==> config.mk <==
export PLATFORM = ihp-sg13g2
export DESIGN_NAME = cache_fill_ctrl
export DESIGN_NICKNAME = d
export VERILOG_FILES = /design/src/rtl/cache_fill_ctrl_pkg.sv /design/src/rtl/cache_fill_ctrl_fill_counter.sv /design/src/rtl/cache_fill_ctrl.sv
export SDC_FILE = /design/constraint.sdc
export NUM_CORES = 1
export LEC_CHECK = 0
export ABC_AREA = 0
export BUFFER_PORTS_ARGS = -buffer_cell sg13g2_buf_2
export CORE_MARGIN = 17
export CORE_UTILIZATION = 47
export DETAILED_ROUTE_END_ITERATION = 8
export GPL_TIMING_DRIVEN = 1
export PLACE_DENSITY = 0.89
export SLEW_MARGIN = 20
export SYNTH_ARGS = -nofsm -noshare
export SYNTH_HDL_FRONTEND = slang
export SYNTH_SLANG_ARGS = --single-unit
==> constraint.sdc <==
create_clock -name clk -period 1.95 [get_ports clk]
set_input_delay 0.195 -clock clk [delete_from_list [all_inputs] [get_ports clk]]
set_output_delay 0.195 -clock clk [all_outputs]
set_load 0.01 [all_outputs]
==> src/rtl/cache_fill_ctrl_pkg.sv <==
// Shared constants and state encoding for the cache-miss fill controller.
package cache_fill_ctrl_pkg;

  localparam int unsigned DefAddrW       = 16;
  localparam int unsigned DefDataW       = 16;
  localparam int unsigned DefWordsPerBlk = 8;
  localparam int unsigned DefBytesPerWord = 2;

  typedef enum logic [1:0] {
    StIdle = 2'b00,
    StFill = 2'b01,
    StTag  = 2'b10
  } fill_state_e;

endpackage

==> src/rtl/cache_fill_ctrl_fill_counter.sv <==
// Word counter used for both request issue and response landing.
// Synchronous active-low reset; clear has priority over enable.
module cache_fill_ctrl_fill_counter #(
  parameter int unsigned Width = 4
) (
  input  logic             clk_i,
  input  logic             rst_ni,
  input  logic             clr_i,
  input  logic             en_i,
  output logic [Width-1:0] cnt_o
);

  logic [Width-1:0] cnt_d, cnt_q;

  always_comb begin
    cnt_d = cnt_q;
    if (clr_i) begin
      cnt_d = '0;
    end else if (en_i) begin
      cnt_d = cnt_q + Width'(1);
    end
  end

  always_ff @(posedge clk_i) begin
    if (!rst_ni) begin
      cnt_q <= '0;
    end else begin
      cnt_q <= cnt_d;
    end
  end

  assign cnt_o = cnt_q;

endmodule

==> src/rtl/cache_fill_ctrl.sv <==
// Cache-miss fill controller: issues one word read per cycle for the missing block,
// lands returning words in order, then writes the tag for one cycle.
module cache_fill_ctrl
  import cache_fill_ctrl_pkg::*;
#(
  parameter int unsigned ADDR_W         = DefAddrW,
  parameter int unsigned DATA_W         = DefDataW,
  parameter int unsigned WORDS_PER_BLK  = DefWordsPerBlk,
  parameter int unsigned BYTES_PER_WORD = DefBytesPerWord
) (
  input  logic                             clk,
  input  logic                             rst_n,
  input  logic                             miss_detected,
  input  logic [ADDR_W-1:0]                miss_address,
  input  logic [DATA_W-1:0]                mem_data,
  input  logic                             mem_data_valid,
  output logic                             fsm_busy,
  output logic                             mem_req,
  output logic [ADDR_W-1:0]                mem_address,
  output logic                             write_data_array,
  output logic [$clog2(WORDS_PER_BLK)-1:0] write_word_sel,
  output logic [DATA_W-1:0]                fill_data,
  output logic                             write_tag_array,
  output logic [ADDR_W-1:0]                fill_block_addr,
  output logic                             fill_done
);

  localparam int unsigned CntW = $clog2(WORDS_PER_BLK) + 1;

  localparam logic [ADDR_W-1:0] OffMask = ADDR_W'(WORDS_PER_BLK * BYTES_PER_WORD - 1);
  localparam logic [CntW-1:0]   WordsC  = CntW'(WORDS_PER_BLK);
  localparam logic [CntW-1:0]   LastIdx = CntW'(WORDS_PER_BLK - 1);

  fill_state_e       state_d, state_q;
  logic [ADDR_W-1:0] base_d, base_q;
  logic [CntW-1:0]   issue_cnt, resp_cnt;
  logic              cnt_clr, issue_en, resp_en;

  cache_fill_ctrl_fill_counter #(
    .Width (CntW)
  ) u_issue_cnt (
    .clk_i  (clk),
    .rst_ni (rst_n),
    .clr_i  (cnt_clr),
    .en_i   (issue_en),
    .cnt_o  (issue_cnt)
  );

  cache_fill_ctrl_fill_counter #(
    .Width (CntW)
  ) u_resp_cnt (
    .clk_i  (clk),
    .rst_ni (rst_n),
    .clr_i  (cnt_clr),
    .en_i   (resp_en),
    .cnt_o  (resp_cnt)
  );

  always_comb begin
    state_d          = state_q;
    base_d           = base_q;
    cnt_clr          = 1'b0;
    issue_en         = 1'b0;
    resp_en          = 1'b0;
    fsm_busy         = 1'b0;
    mem_req          = 1'b0;
    write_data_array = 1'b0;
    write_word_sel   = '0;
    fill_data        = '0;
    write_tag_array  = 1'b0;
    fill_done        = 1'b0;

    unique case (state_q)
      StIdle: begin
        // Stall in the miss cycle itself, before the FSM has moved.
        fsm_busy = miss_detected;
        if (miss_detected) begin
          base_d  = miss_address & ~OffMask;
          cnt_clr = 1'b1;
          state_d = StFill;
        end
      end
      StFill: begin
        fsm_busy = 1'b1;
        mem_req  = (issue_cnt < WordsC);
        issue_en = mem_req;
        // Responses are tracked independently of requests; memory may be pipelined.
        if (mem_data_valid) begin
          write_data_array = 1'b1;
          write_word_sel   = resp_cnt[CntW-2:0];
          fill_data        = mem_data;
          resp_en          = 1'b1;
          if (resp_cnt == LastIdx) begin
            state_d = StTag;
          end
        end
      end
      StTag: begin
        fsm_busy        = 1'b1;
        write_tag_array = 1'b1;
        fill_done       = 1'b1;
        state_d         = StIdle;
      end
      default: state_d = StIdle;
    endcase
  end

  always_ff @(posedge clk) begin
    if (!rst_n) begin
      state_q <= StIdle;
      base_q  <= '0;
    end else begin
      state_q <= state_d;
      base_q  <= base_d;
    end
  end

  // Offsets stay inside the block because base_q is block aligned.
  assign mem_address     = base_q + ADDR_W'(issue_cnt) * ADDR_W'(BYTES_PER_WORD);
  assign fill_block_addr = base_q;

endmodule

==> results of run 1 <==
## cells in the final DEF, fill, tap and decap left out
cell,netlist,final
a21o_1,1,1
a21oi_1,3,3
a22oi_1,12,12
and2_1,19,19
and3_1,2,2
and4_1,1,1
buf_1,11,4
buf_2,2,87
dfrbpq_1,22,22
inv_1,18,20
inv_2,1,1
nand2_1,4,4
nand3_1,4,4
nand3b_1,1,1
nand4_1,5,5
nor2_1,12,12
nor2_2,1,1
nor2b_1,2,2
nor3_1,3,3
nor4_1,1,1
o21ai_1,1,1
tiehi,1,22
tielo,1,5
xnor2_1,14,14
xor2_1,5,5
## critical path, delay by kind of cell, from the launching register on
kind | cells | cell delay (ns)
XOR/XNOR | 1 | 0.12
AND/OR/NAND/NOR | 3 | 0.59
buffers and inverters | 1 | 0.09
flip-flops | 1 | 0.25
## through the flow
step | util [%] | power [µW] | instance area (µm²) | cells | setup WS, ns
floorplan | - | 727 | 2430 | 172 | 0.874
finish | 71.7 | 935 | 3160 | 252 | 0.505
global placement | 70.4 | 795 | 3110 | 245 | 0.738
global route | 71.7 | 972 | 3160 | 252 | 0.300
CTS | 71.7 | 942 | 3160 | 252 | 0.477
detailed placement | 70.4 | 798 | 3110 | 245 | 0.714
## layout make-up
type,count,area share [%]
clock buffer,5,1.43
sequential,22,34.1
clock inverter,2,0.344
tie,27,6.20
multi-input combinational,91,30.2
timing repair buffer,86,24.4
inverter,19,3.33
## state kept, by name, summed over array words and instances, names as in the netlist
| signal | flops |
|---|---|
| u_issue_cnt.cnt_o | 4 |
| state_q | 2 |
| fill_block_addr | 12 |
| u_resp_cnt.cnt_o | 4 |
## kinds of logic (layout without fill, tap and decap cells)
family	Yosys count	in the layout
other	2	27
XOR/XNOR	19	19
flip-flops	22	22
buffers and inverters	32	112
AND/OR/NAND/NOR	55	55
AO/OA/AOI/OAI	17	17
## how the worst min path moves through the flow
stage,from,endpoint,cells after the start
4_1_cts,miss_address[9],fill_block_addr[9]$_SDFFE_PN0P_,3
3_5_place_dp,u_resp_cnt.cnt_o[3]$_SDFFE_PP0P_,state_q[1]$_SDFFE_PN0P_,1
3_3_place_gp,u_resp_cnt.cnt_o[3]$_SDFFE_PP0P_,state_q[1]$_SDFFE_PN0P_,1
6_report,miss_address[9],fill_block_addr[9]$_SDFFE_PN0P_,3
5_1_grt,miss_address[9],fill_block_addr[9]$_SDFFE_PN0P_,3
2_1_floorplan,u_resp_cnt.cnt_o[3]$_SDFFE_PP0P_,state_q[1]$_SDFFE_PN0P_,1
## metal layers
layer | wire length, µm | global-route usage [%] | vias to the layer above
Metal5 | 0 | 0 | -
Metal4 | 137 | 0.183 | 0
Metal3 | 1900 | 8.83 | 19
Metal2 | 3240 | 20.6 | 524
Metal1 | - | - | 666
## where the power goes
group	internal [µW]	total (µW)	switching [µW]
combinational	66.3	135	68.5
clock	54.4	149	94.3
sequential	634	651	18.0
total	754	935	181
==> summary.md, run 1 <==
| Metric | Value |
|---|---|
| DRT iter0 DRCs | 69 |
| Final Max Slew Viols | 0 |
| Yosys top cell area share | 47.9% |
| Share of layout cells above drive strength 1 | 35.3% |
| Register area share after synthesis | 47.9% |
| Post-CTS Setup Bufs | 0 |
| Area growth from synthesis to layout | 40.6% |
| Max-fanout violation count | 0 |
| Worst R2R Path Depth | 5 |
| Number of hold buffers added after cts | 0 |
| Flop-to-flop setup slack | 0.93 ns |
| Clock transition at the registers of the reported paths | 0.07 ns |
| First-pass GRT wire length | 8010 µm |
| Status | finished, final reports clean |
| FMAX | 692 MHz |
| VDD IR max | 0.00276 V |
| Register area | about 1100 µm² |
| DRC Markers | 0 |
| Slew margin rel. | 89.4% |
| Compound-Gate Fraction of Synth Area | roughly 8% |
| Library cells used by synthesis | 25 |
| CTS buffer count | 5 |
| Worst setup path start | fill_block_addr[4]$_SDFFE_PN0P_ |
| Leading area contributor after synthesis | dfrbpq_1 |
| # IOs | 92 |
| Initial Util | between 50% and 60% |
| Largest net degree at the start of global routing | 9 |
| Area of the multi-input gates | 954 µm² |
| NumNets Final | 288 |
| Crit path capture | mem_address[14] |
| Final Hold Slack | 0.169 ns |
| Reg2reg start | state_q[1]$_SDFFE_PN0P_ |
| Initial antenna violation count | 0 |
| CP Max Fanout | 6 |
| Top-count cell post-synth | dfrbpq_1 |
| Top cells by count, synth | dfrbpq_1, and2_1, inv_1 |
| RSZ-0062 raised after global routing | false |
| Simple-Gate Fraction of Synth Area | approximately 22% |
| Min Tclk post-route | 1.45 ns |
| Routed via count | 1,209 |
| Max Clock Skew | just over 0.003 ns |
| Root Buffer | buf_2 |
| Startpoint types | flop |
| Area of the core | 4410 µm² |
| CTS Sinks | 22 |
| XOR/XNOR Fraction of Synth Area | roughly an eighth |
| Crit. End Element | output port |
| Routed WL per cell | 21.0 µm |
| Iteration count of the initial detailed-routing pass | 5 |
| Antenna cells | 0 |
| Worst setup path category | reg2out |
| Worst EP arrival | 1.25 ns |
| Worst slew pin tran | ~0.27 ns |
| PwrDens | 296 nW/µm² |
| Post-DRT Antenna Nets | 0 |
| Largest family of logic cells by synthesized area | simple AND/OR/NAND/NOR gates |
| Yosys reg bits | 22 |
| Tightest Hold Check Type | in2reg |
| Clock tree from TritonCTS | built |
| Final Cycle Share | between 70% and 80% |
| WP data required | about 1.8 ns |
| IO Port Bufs | 82 |
| Dpl hpwl | 4560 µm |
| Most used cell, CP | nand4_1 |
| CTS Buffer Depth | 2 |
| Gr ovfl total | 0 |
| Ys flop type | dfrbpq_1 |
| Syn_area_per_cell | 15.3 µm² |
| GPL Wtd Cong | a little under 0.5 |
| Die width | roughly 100 µm |
| Largest cells by area after synthesis | dfrbpq_1, xnor2_1, and2_1 |
| Post-CTS sizing | 0 |
| Max cap viols | 0 |
| Drt via density | 4.80 |
| FF-to-FF End | fill_block_addr[8]$_SDFFE_PN0P_ |
| Row count | 17 |
| Crit-path slowest cell | nand4_1 |
| Worst skew pair latency | 0.19 ns |
| H-tree depth | 2 |
| Final Hold Vio Count | 0 |
| Vias in the first global route | 1,212 |
| Final-layout fill cell count | 231 |
| Setup total negative slack | 0 ns |
| N_taps | 0 |
| Syn Inst Count | 147 |
| Ys Warns | 1 |
| CP Cell Sequence | nand4_1, nor2_2, nand4_1, xnor2_1, buf_2 |
| Mux cell area share after synthesis | 0% |
| Routed WL | 5290 µm |
| Leak Pwr | about 0.093 µW |
| Total GRT Usage | 7.00% |
| Synthesized area | 2250 µm² |
| CP peak stage delay | between 0.2 and 0.3 ns |
| DIE HEIGHT | 103 µm |
| Final setup viols | 0 |
| Die area | 10,600 µm² |
Power figures use the tool's default switching activity.
==> run 2, diff against run 1 <==
Settings changed: ABC_AREA 0 to 1, CORE_UTILIZATION 47 to 40, PLACE_DENSITY 0.89 to 0.8.
Clock period 1.95 ns to 1.3 ns, I/O delays scaled along.
==> run 2 against run 1 <==
The flow now finishes with violations (setup timing). Global-route usage down 0.50 points. Highest routed layer unchanged. Register-to-register slack got worse by 0.67 ns. Clock-buffer cell count unchanged. Die area rose by 12%. Setup slack got worse by 0.59 ns. Clock skew up 0.00089 ns. Worst hold slack lost 0.063 ns. Cell count grew 10%. Critical endpoint is now mem_address[15]. Routed wire length increased by 6.0%. Largest power group unchanged. Critical path depth is 4 higher. Non-clock buffer count increased by 11. Clock power rose by 99%.
==> summary.md, run 2 <==
| Metric | Value |
|---|---|
| Syn_area_per_cell | 13.8 µm² |
| Leading area contributor after synthesis | dfrbpq_1 |
| Routed WL per cell | 20.2 µm |
| Clock tree from TritonCTS | built |
| Placed cell area | 3170 µm² |
| Most frequent cells in the layout | buf_2, inv_1, nor2b_1, tiehi, dfrbpq_1 |
| Die area | 11,900 µm² |
| Synthesized area | 2260 µm² |
| Area growth from synthesis to layout | 45.8% |
| Initial antenna violation count | 0 |
| Simple-Gate Fraction of Synth Area | around 29% |
| Largest family of logic cells by synthesized area | simple AND/OR/NAND/NOR gates |
| Tightest Hold Check Type | in2reg |
| Status | finished with violations |
| Share of layout cells above drive strength 1 | ~35% |
| Worst setup path category | reg2out |
| Top-count cell post-synth | nor2b_1 |
| CTS buffer count | 5 |
| Mux cell area share after synthesis | 0% |
| # IOs | 92 |
| Library cells used by synthesis | 18 |
| Register area share after synthesis | 47.8% |
| Final setup viols | 4 |
| Gr ovfl total | 0 |
| Slew margin rel. | 90.7% |
| CTS Buffer Depth | 2 |
| GPL Wtd Cong | 0.565 |
| XOR/XNOR Fraction of Synth Area | 4.51% |
| Fin area | 3290 µm² |
| Min Tclk post-route | 1.39 ns |
| Worst EP arrival | about 1.3 ns |
| Row count | 19 |
| N_taps | 0 |
| RSZ-0062 raised after global routing | true |
| DIE HEIGHT | approximately 110 µm |
| Clock transition at the registers of the reported paths | ~0.050 ns |
| Crit. End Element | output port |
| Crit-path slowest cell | dfrbpq_1 |
| Post-DRT Antenna Nets | 0 |
| WP data required | around 1.2 ns |
| Die width | ~110 µm |
| Largest net degree at the start of global routing | 9 |
| CP peak stage delay | 0.19 ns |
| DRC Markers | 0 |
| Routed via count | 1,279 |
| Largest cells by area after synthesis | dfrbpq_1, nor2b_1, o21ai_1 |
| Max reg flops | 12 |
| Area of the core | 5340 µm² |
| CP Cell Sequence | nand3_1, nor3_2, nand4_1, buf_2, nor3_2, nand3_1, nand2_1, nand2_1, buf_2 |
| Commonest non-fill, non-tap cell in the layout | buf_2 |
| NumNets Final | 314 |
| Vias in the first global route | between 1,000 and 1,500 |
| Leak Pwr | 0.143 µW |
| Final-layout fill cell count | 313 |
| Worst skew pair latency | between 0.15 and 0.2 ns |
| Ys flop type | dfrbpq_1 |
| Initial Util | 42.2% |
| DRT iter0 DRCs | 59 |
| CTS Sinks | 22 |
| Max Clock Skew | 0.00400 ns |
| First-pass GRT wire length | approximately 8500 µm |
| Final Hold Slack | 0.106 ns |
| Worst slew pin tran | between 0.2 and 0.25 ns |
| Dpl hpwl | about 4800 µm |
| WP buf/inv | 2 |
| Total GRT Usage | approximately 6.5% |
| Startpoint types | flop |
| CP Max Fanout | 4 |
| Syn Inst Count | 163 |
| Routed WL | ~5600 µm |
| Root Buffer | buf_4 |
| Final Worst Setup Slack | -0.0859 ns |
| Max-fanout violation count | 0 |
| Final Power | 1490 µW |
| Flop-to-flop setup slack | 0.26 ns |
| Yosys reg bits | 22 |
| Final Hold Vio Count | 0 |
| Antenna cells | 0 |
| Yosys top cell area share | around 48% |
| Ys Warns | 1 |
| Top cells by count, synth | nor2b_1, inv_1, dfrbpq_1 |
| Compound-Gate Fraction of Synth Area | under 10% |
| VDD IR max | 0.00407 V |
| Final Cycle Share | 107% |
| H-tree depth | 2 |
| FMAX | 722 MHz |
| Iteration count of the initial detailed-routing pass | 4 |
| Final Max Slew Viols | 0 |
| Cell family with most CP delay | simple AND/OR/NAND/NOR gates |
| Failing checks | setup timing |
| IO Port Bufs | 82 |
| PwrDens | around 450 nW/µm² |
| Max cap viols | 0 |
| Drt via density | 4.60 |
| Number of hold buffers added after cts | 0 |
-- run 2: changes by cell type after synthesis, sizes merged, moves of 2 or more --
cell   delta
nor2b    +23
and2     -19
nor2      -4
nor3      +5
inv       +5
o21ai    +15
a22oi    -12
nand2    +15
xnor2    -11
nand4     -2
nand3     +4
-- run 2: timing repair --
item                                    4_1_cts  5_1_grt
pin swaps                                     3        2
gates resized for setup                       0        5
setup buffers                                 4        1
endpoints found under the setup margin        4       23
-- run 2: kinds of logic after synthesis --
group | count (synthesis)
other | 2
buffers and inverters | 38
AOI/OAI and AO/OA | 20
xor gates and xnor gates | 7
DFF | 22
and+or+nand+nor | 74
-- run 2: report_power, final --
part	switching (µW)	total [µW]	internal, µW
clock	151	297	146
sequential	18.0	973	955
combinational	116	223	106
total	285	1490	1210
-- run 2: layout make-up --
class	count	area, µm²	area share [%]
Sequential cell	22	1080	32.8
Clock buffer	5	72.6	2.21
Inverter	24	132	4.03
Multi-Input combinational cell	101	938	28.5
Tie cell	27	196	5.96
Clock inverter	2	10.9	0.331
Timing Repair Buffer	97	858	26.1
-- run 2: routing by layer --
metal   up-vias  track usage (%)  wire [µm]
Metal2      532             17.4       3160
Metal1      724                -          -
Metal3       23             9.69       2290
Metal4        0                0        151
Metal5        -                0          0
-- run 2: final timing paths --
kind | startpoint | endpoint | cells after the start
worst max-delay path | u_issue_cnt.cnt_o[3]$_SDFFE_PP0P_ | mem_address[15] | 9
worst min-delay path | miss_address[8] | fill_block_addr[8]$_SDFFE_PN0P_ | 3
worst max register to register | state_q[0]$_SDFFE_PN0P_ | fill_block_addr[6]$_SDFFE_PN0P_ | 6
worst min register to register | state_q[0]$_SDFFE_PN0P_ | state_q[1]$_SDFFE_PN0P_ | 2
-- run 2: through the flow --
| step | TNS (ns) | cells | util [%] | worst slack [ns] |
|---|---|---|---|---|
| floorplan | 0 | 188 | - | 0.0223 |
| global placement | 0 | 268 | 59.3 | 0.121 |
| detailed placement | 0 | 268 | 59.3 | 0.0408 |
| CTS | -0.351 | 279 | 61.4 | -0.0905 |
| global route | -0.795 | 278 | 61.5 | -0.203 |
| finish | -0.271 | 278 | 61.5 | -0.0859 |
-- run 2: tightest hold or removal path, stage by stage --
cell and delay (ns):
buf_2 0.06, inv_1 0.03, o21ai_1 0.05
==> run 3, diff against run 2 <==
Settings changed: CORE_UTILIZATION 40 to 47, PLACE_DENSITY 0.8 to 0.88.
Clock period 1.3 ns to 1.6 ns, I/O delays scaled along.
==> run 3 against run 2 <==
The flow now finishes without violations. Sequential power decreased by 19%. Cell count increased by 0.72%. Global-route usage increased by 0.38 points. Combinational power decreased by 22%. Highest routed layer unchanged. Setup slack improved by 0.22 ns. Non-clock buffer count increased by 2. Critical path type unchanged. Register-to-register slack improved by 0.20 ns. Clock-buffer cell count unchanged. Largest power group unchanged. Sequential share of layout area increased by 0.33 points.
==> summary.md, run 3 (same netlist as run 2, synthesis figures left out) <==
| Metric | Value |
|---|---|
| Routed Metal2 length | 3260 µm |
| Most frequent cells in the layout | buf_2, inv_1, nor2b_1, tiehi |
| Max-fanout violation count | 0 |
| Max Clock Skew | 0.00321 ns |
| Initial Util | between 50% and 60% |
| DRT iter0 DRCs | slightly below 70 |
| IO Port Bufs | 82 |
| Post-DRT Antenna Nets | 0 |
| Vias in the first global route | 1,237 |
| Die area | 10,700 µm² |
| Crit. End Element | output port |
| Max reg flops | 12 |
| Cell family with most CP delay | simple AND/OR/NAND/NOR gates |
| CTS Sinks | 22 |
| DIE HEIGHT | 103 µm |
| Non-Filler Instances | 280 |
| Final Cycle Share | 91.9% |
| RSZ-0062 raised after global routing | true |
| Dpl hpwl | approximately 4600 µm |
| Final Max Slew Viols | 0 |
| Die width | 103 µm |
| Gr ovfl total | 0 |
| Area growth from synthesis to layout | 44.8% |
| CP Cell Sequence | nand3_1, nor3_2, nand4_1, buf_2, nor3_2, buf_1, xor2_1, buf_2 |
| Metal3 wire len | approximately 2200 µm |
| CTS buffer count | 5 |
| FMAX | 680 MHz |
| CP peak stage delay | 0.22 ns |
| # IOs | just over 90 |
| Place WS | 0.174 ns |
| Row count | 17 |
| Commonest non-fill, non-tap cell in the layout | buf_2 |
| Final Power | around 1100 µW |
| Tightest Hold Check Type | in2reg |
| Share of layout cells above drive strength 1 | 33.2% |
| Crit-path slowest cell | dfrbpq_2 |
| N_taps | 0 |
| VDD IR max | 0.00369 V |
| Flop-to-flop setup slack | 0.46 ns |
| Area of the core | 4410 µm² |
| Max cap viols | 0 |
| DRC Markers | 0 |
| Slew margin rel. | 90.8% |
| Worst skew pair latency | 0.20 ns |
| WP data required | between 1 and 1.5 ns |
| CP Max Fanout | 5 |
| NumNets Final | 316 |
| Drt via density | 4.60 |
| Clock tree from TritonCTS | built |
| WL Metal4 | around 50 µm |
| Initial antenna violation count | 0 |
| Worst slew pin tran | 0.230 ns |
| Final-layout fill cell count | roughly 230 |
| Final Core Density | 74.0% |
| Final setup viols | 0 |
| Antenna cells | 0 |
| Number of hold buffers added after cts | 0 |
| WP buf/inv | 3 |
| Routed WL | between 5000 and 6000 µm |
| GPL Wtd Cong | 0.497 |
| Iteration count of the initial detailed-routing pass | 4 |
| Inst Count DP | 261 |
| PwrDens | 350 nW/µm² |
| First-pass GRT wire length | 7970 µm |
| Worst EP arrival | 1.31 ns |
| Final Hold Vio Count | 0 |
| Startpoint types | flop |
| Routed WL per cell | ~20 µm |
| Min Tclk post-route | 1.47 ns |
| Largest net degree at the start of global routing | 9 |
| Leak Pwr | 0.0870 µW |
| Root Buffer | buf_2 |
| Total GRT Usage | 6.87% |
| Worst setup path category | reg2out |
| Status | finished, final reports clean |
| CTS Buffer Depth | 2 |
| H-tree depth | 2 |
| Clock transition at the registers of the reported paths | 0.07 ns |
| Final Worst Setup Slack | 0.129 ns |
| Routed via count | 1,289 |
## run 3: area by class of cell
class	instances	area (µm²)	share of cell area, %
Clock buffer	5	45.4	1.39
Clock inverter	2	10.9	0.333
Inverter	24	131	4.00
Multi-Input combinational cell	101	931	28.5
Sequential cell	22	1080	33.2
Tie cell	27	196	6.00
Timing Repair Buffer	99	869	26.6
## run 3: path summary, 6_finish.rpt
path | endpoint | start | cells after the start
setup reg to reg | u_resp_cnt.cnt_o[2]$_SDFFE_PP0P_ | state_q[0]$_SDFFE_PN0P_ | 6
hold / removal | fill_block_addr[13]$_SDFFE_PN0P_ | miss_address[13] | 3
setup / recovery | mem_address[13] | u_issue_cnt.cnt_o[3]$_SDFFE_PP0P_ | 8
hold reg to reg | fill_block_addr[5]$_SDFFE_PN0P_ | fill_block_addr[5]$_SDFFE_PN0P_ | 2
## run 3: routing by layer
metal	up-vias	global-route usage (%)	part of all wire (%)
Metal3	16	9.88	39
Metal4	0	0	0.91
Metal1	728	-	-
Metal2	545	18.8	60
Metal5	-	0	0
## run 3: report_power, final
part / total, µW / switching (µW) / internal (µW)
sequential: 787 / 14.8 / 772
clock: 182 / 116 / 66.2
combinational: 175 / 91.4 / 83.3
## run 3: metrics by stage
stage | hold WS, ns | instance area, µm² | setup TNS, ns
2_1_floorplan | 0.263 | 2440 | 0
3_3_place_gp | 0.301 | 3120 | 0
3_5_place_dp | 0.310 | 3120 | 0
4_1_cts | 0.120 | 3200 | 0
5_1_grt | 0.0948 | 3270 | -0.0564
6_report | 0.125 | 3270 | 0
## run 3: tightest hold or removal path, stage by stage
cell	delay, ns
buf_2	0.06
inv_1	0.03
o21ai_1	0.05
## run 3: what timing repair did
item                       CTS  global route
gates resized for setup      0             3
setup endpoints to repair    2             5
pin swaps                    2             4
setup buffers                4             8
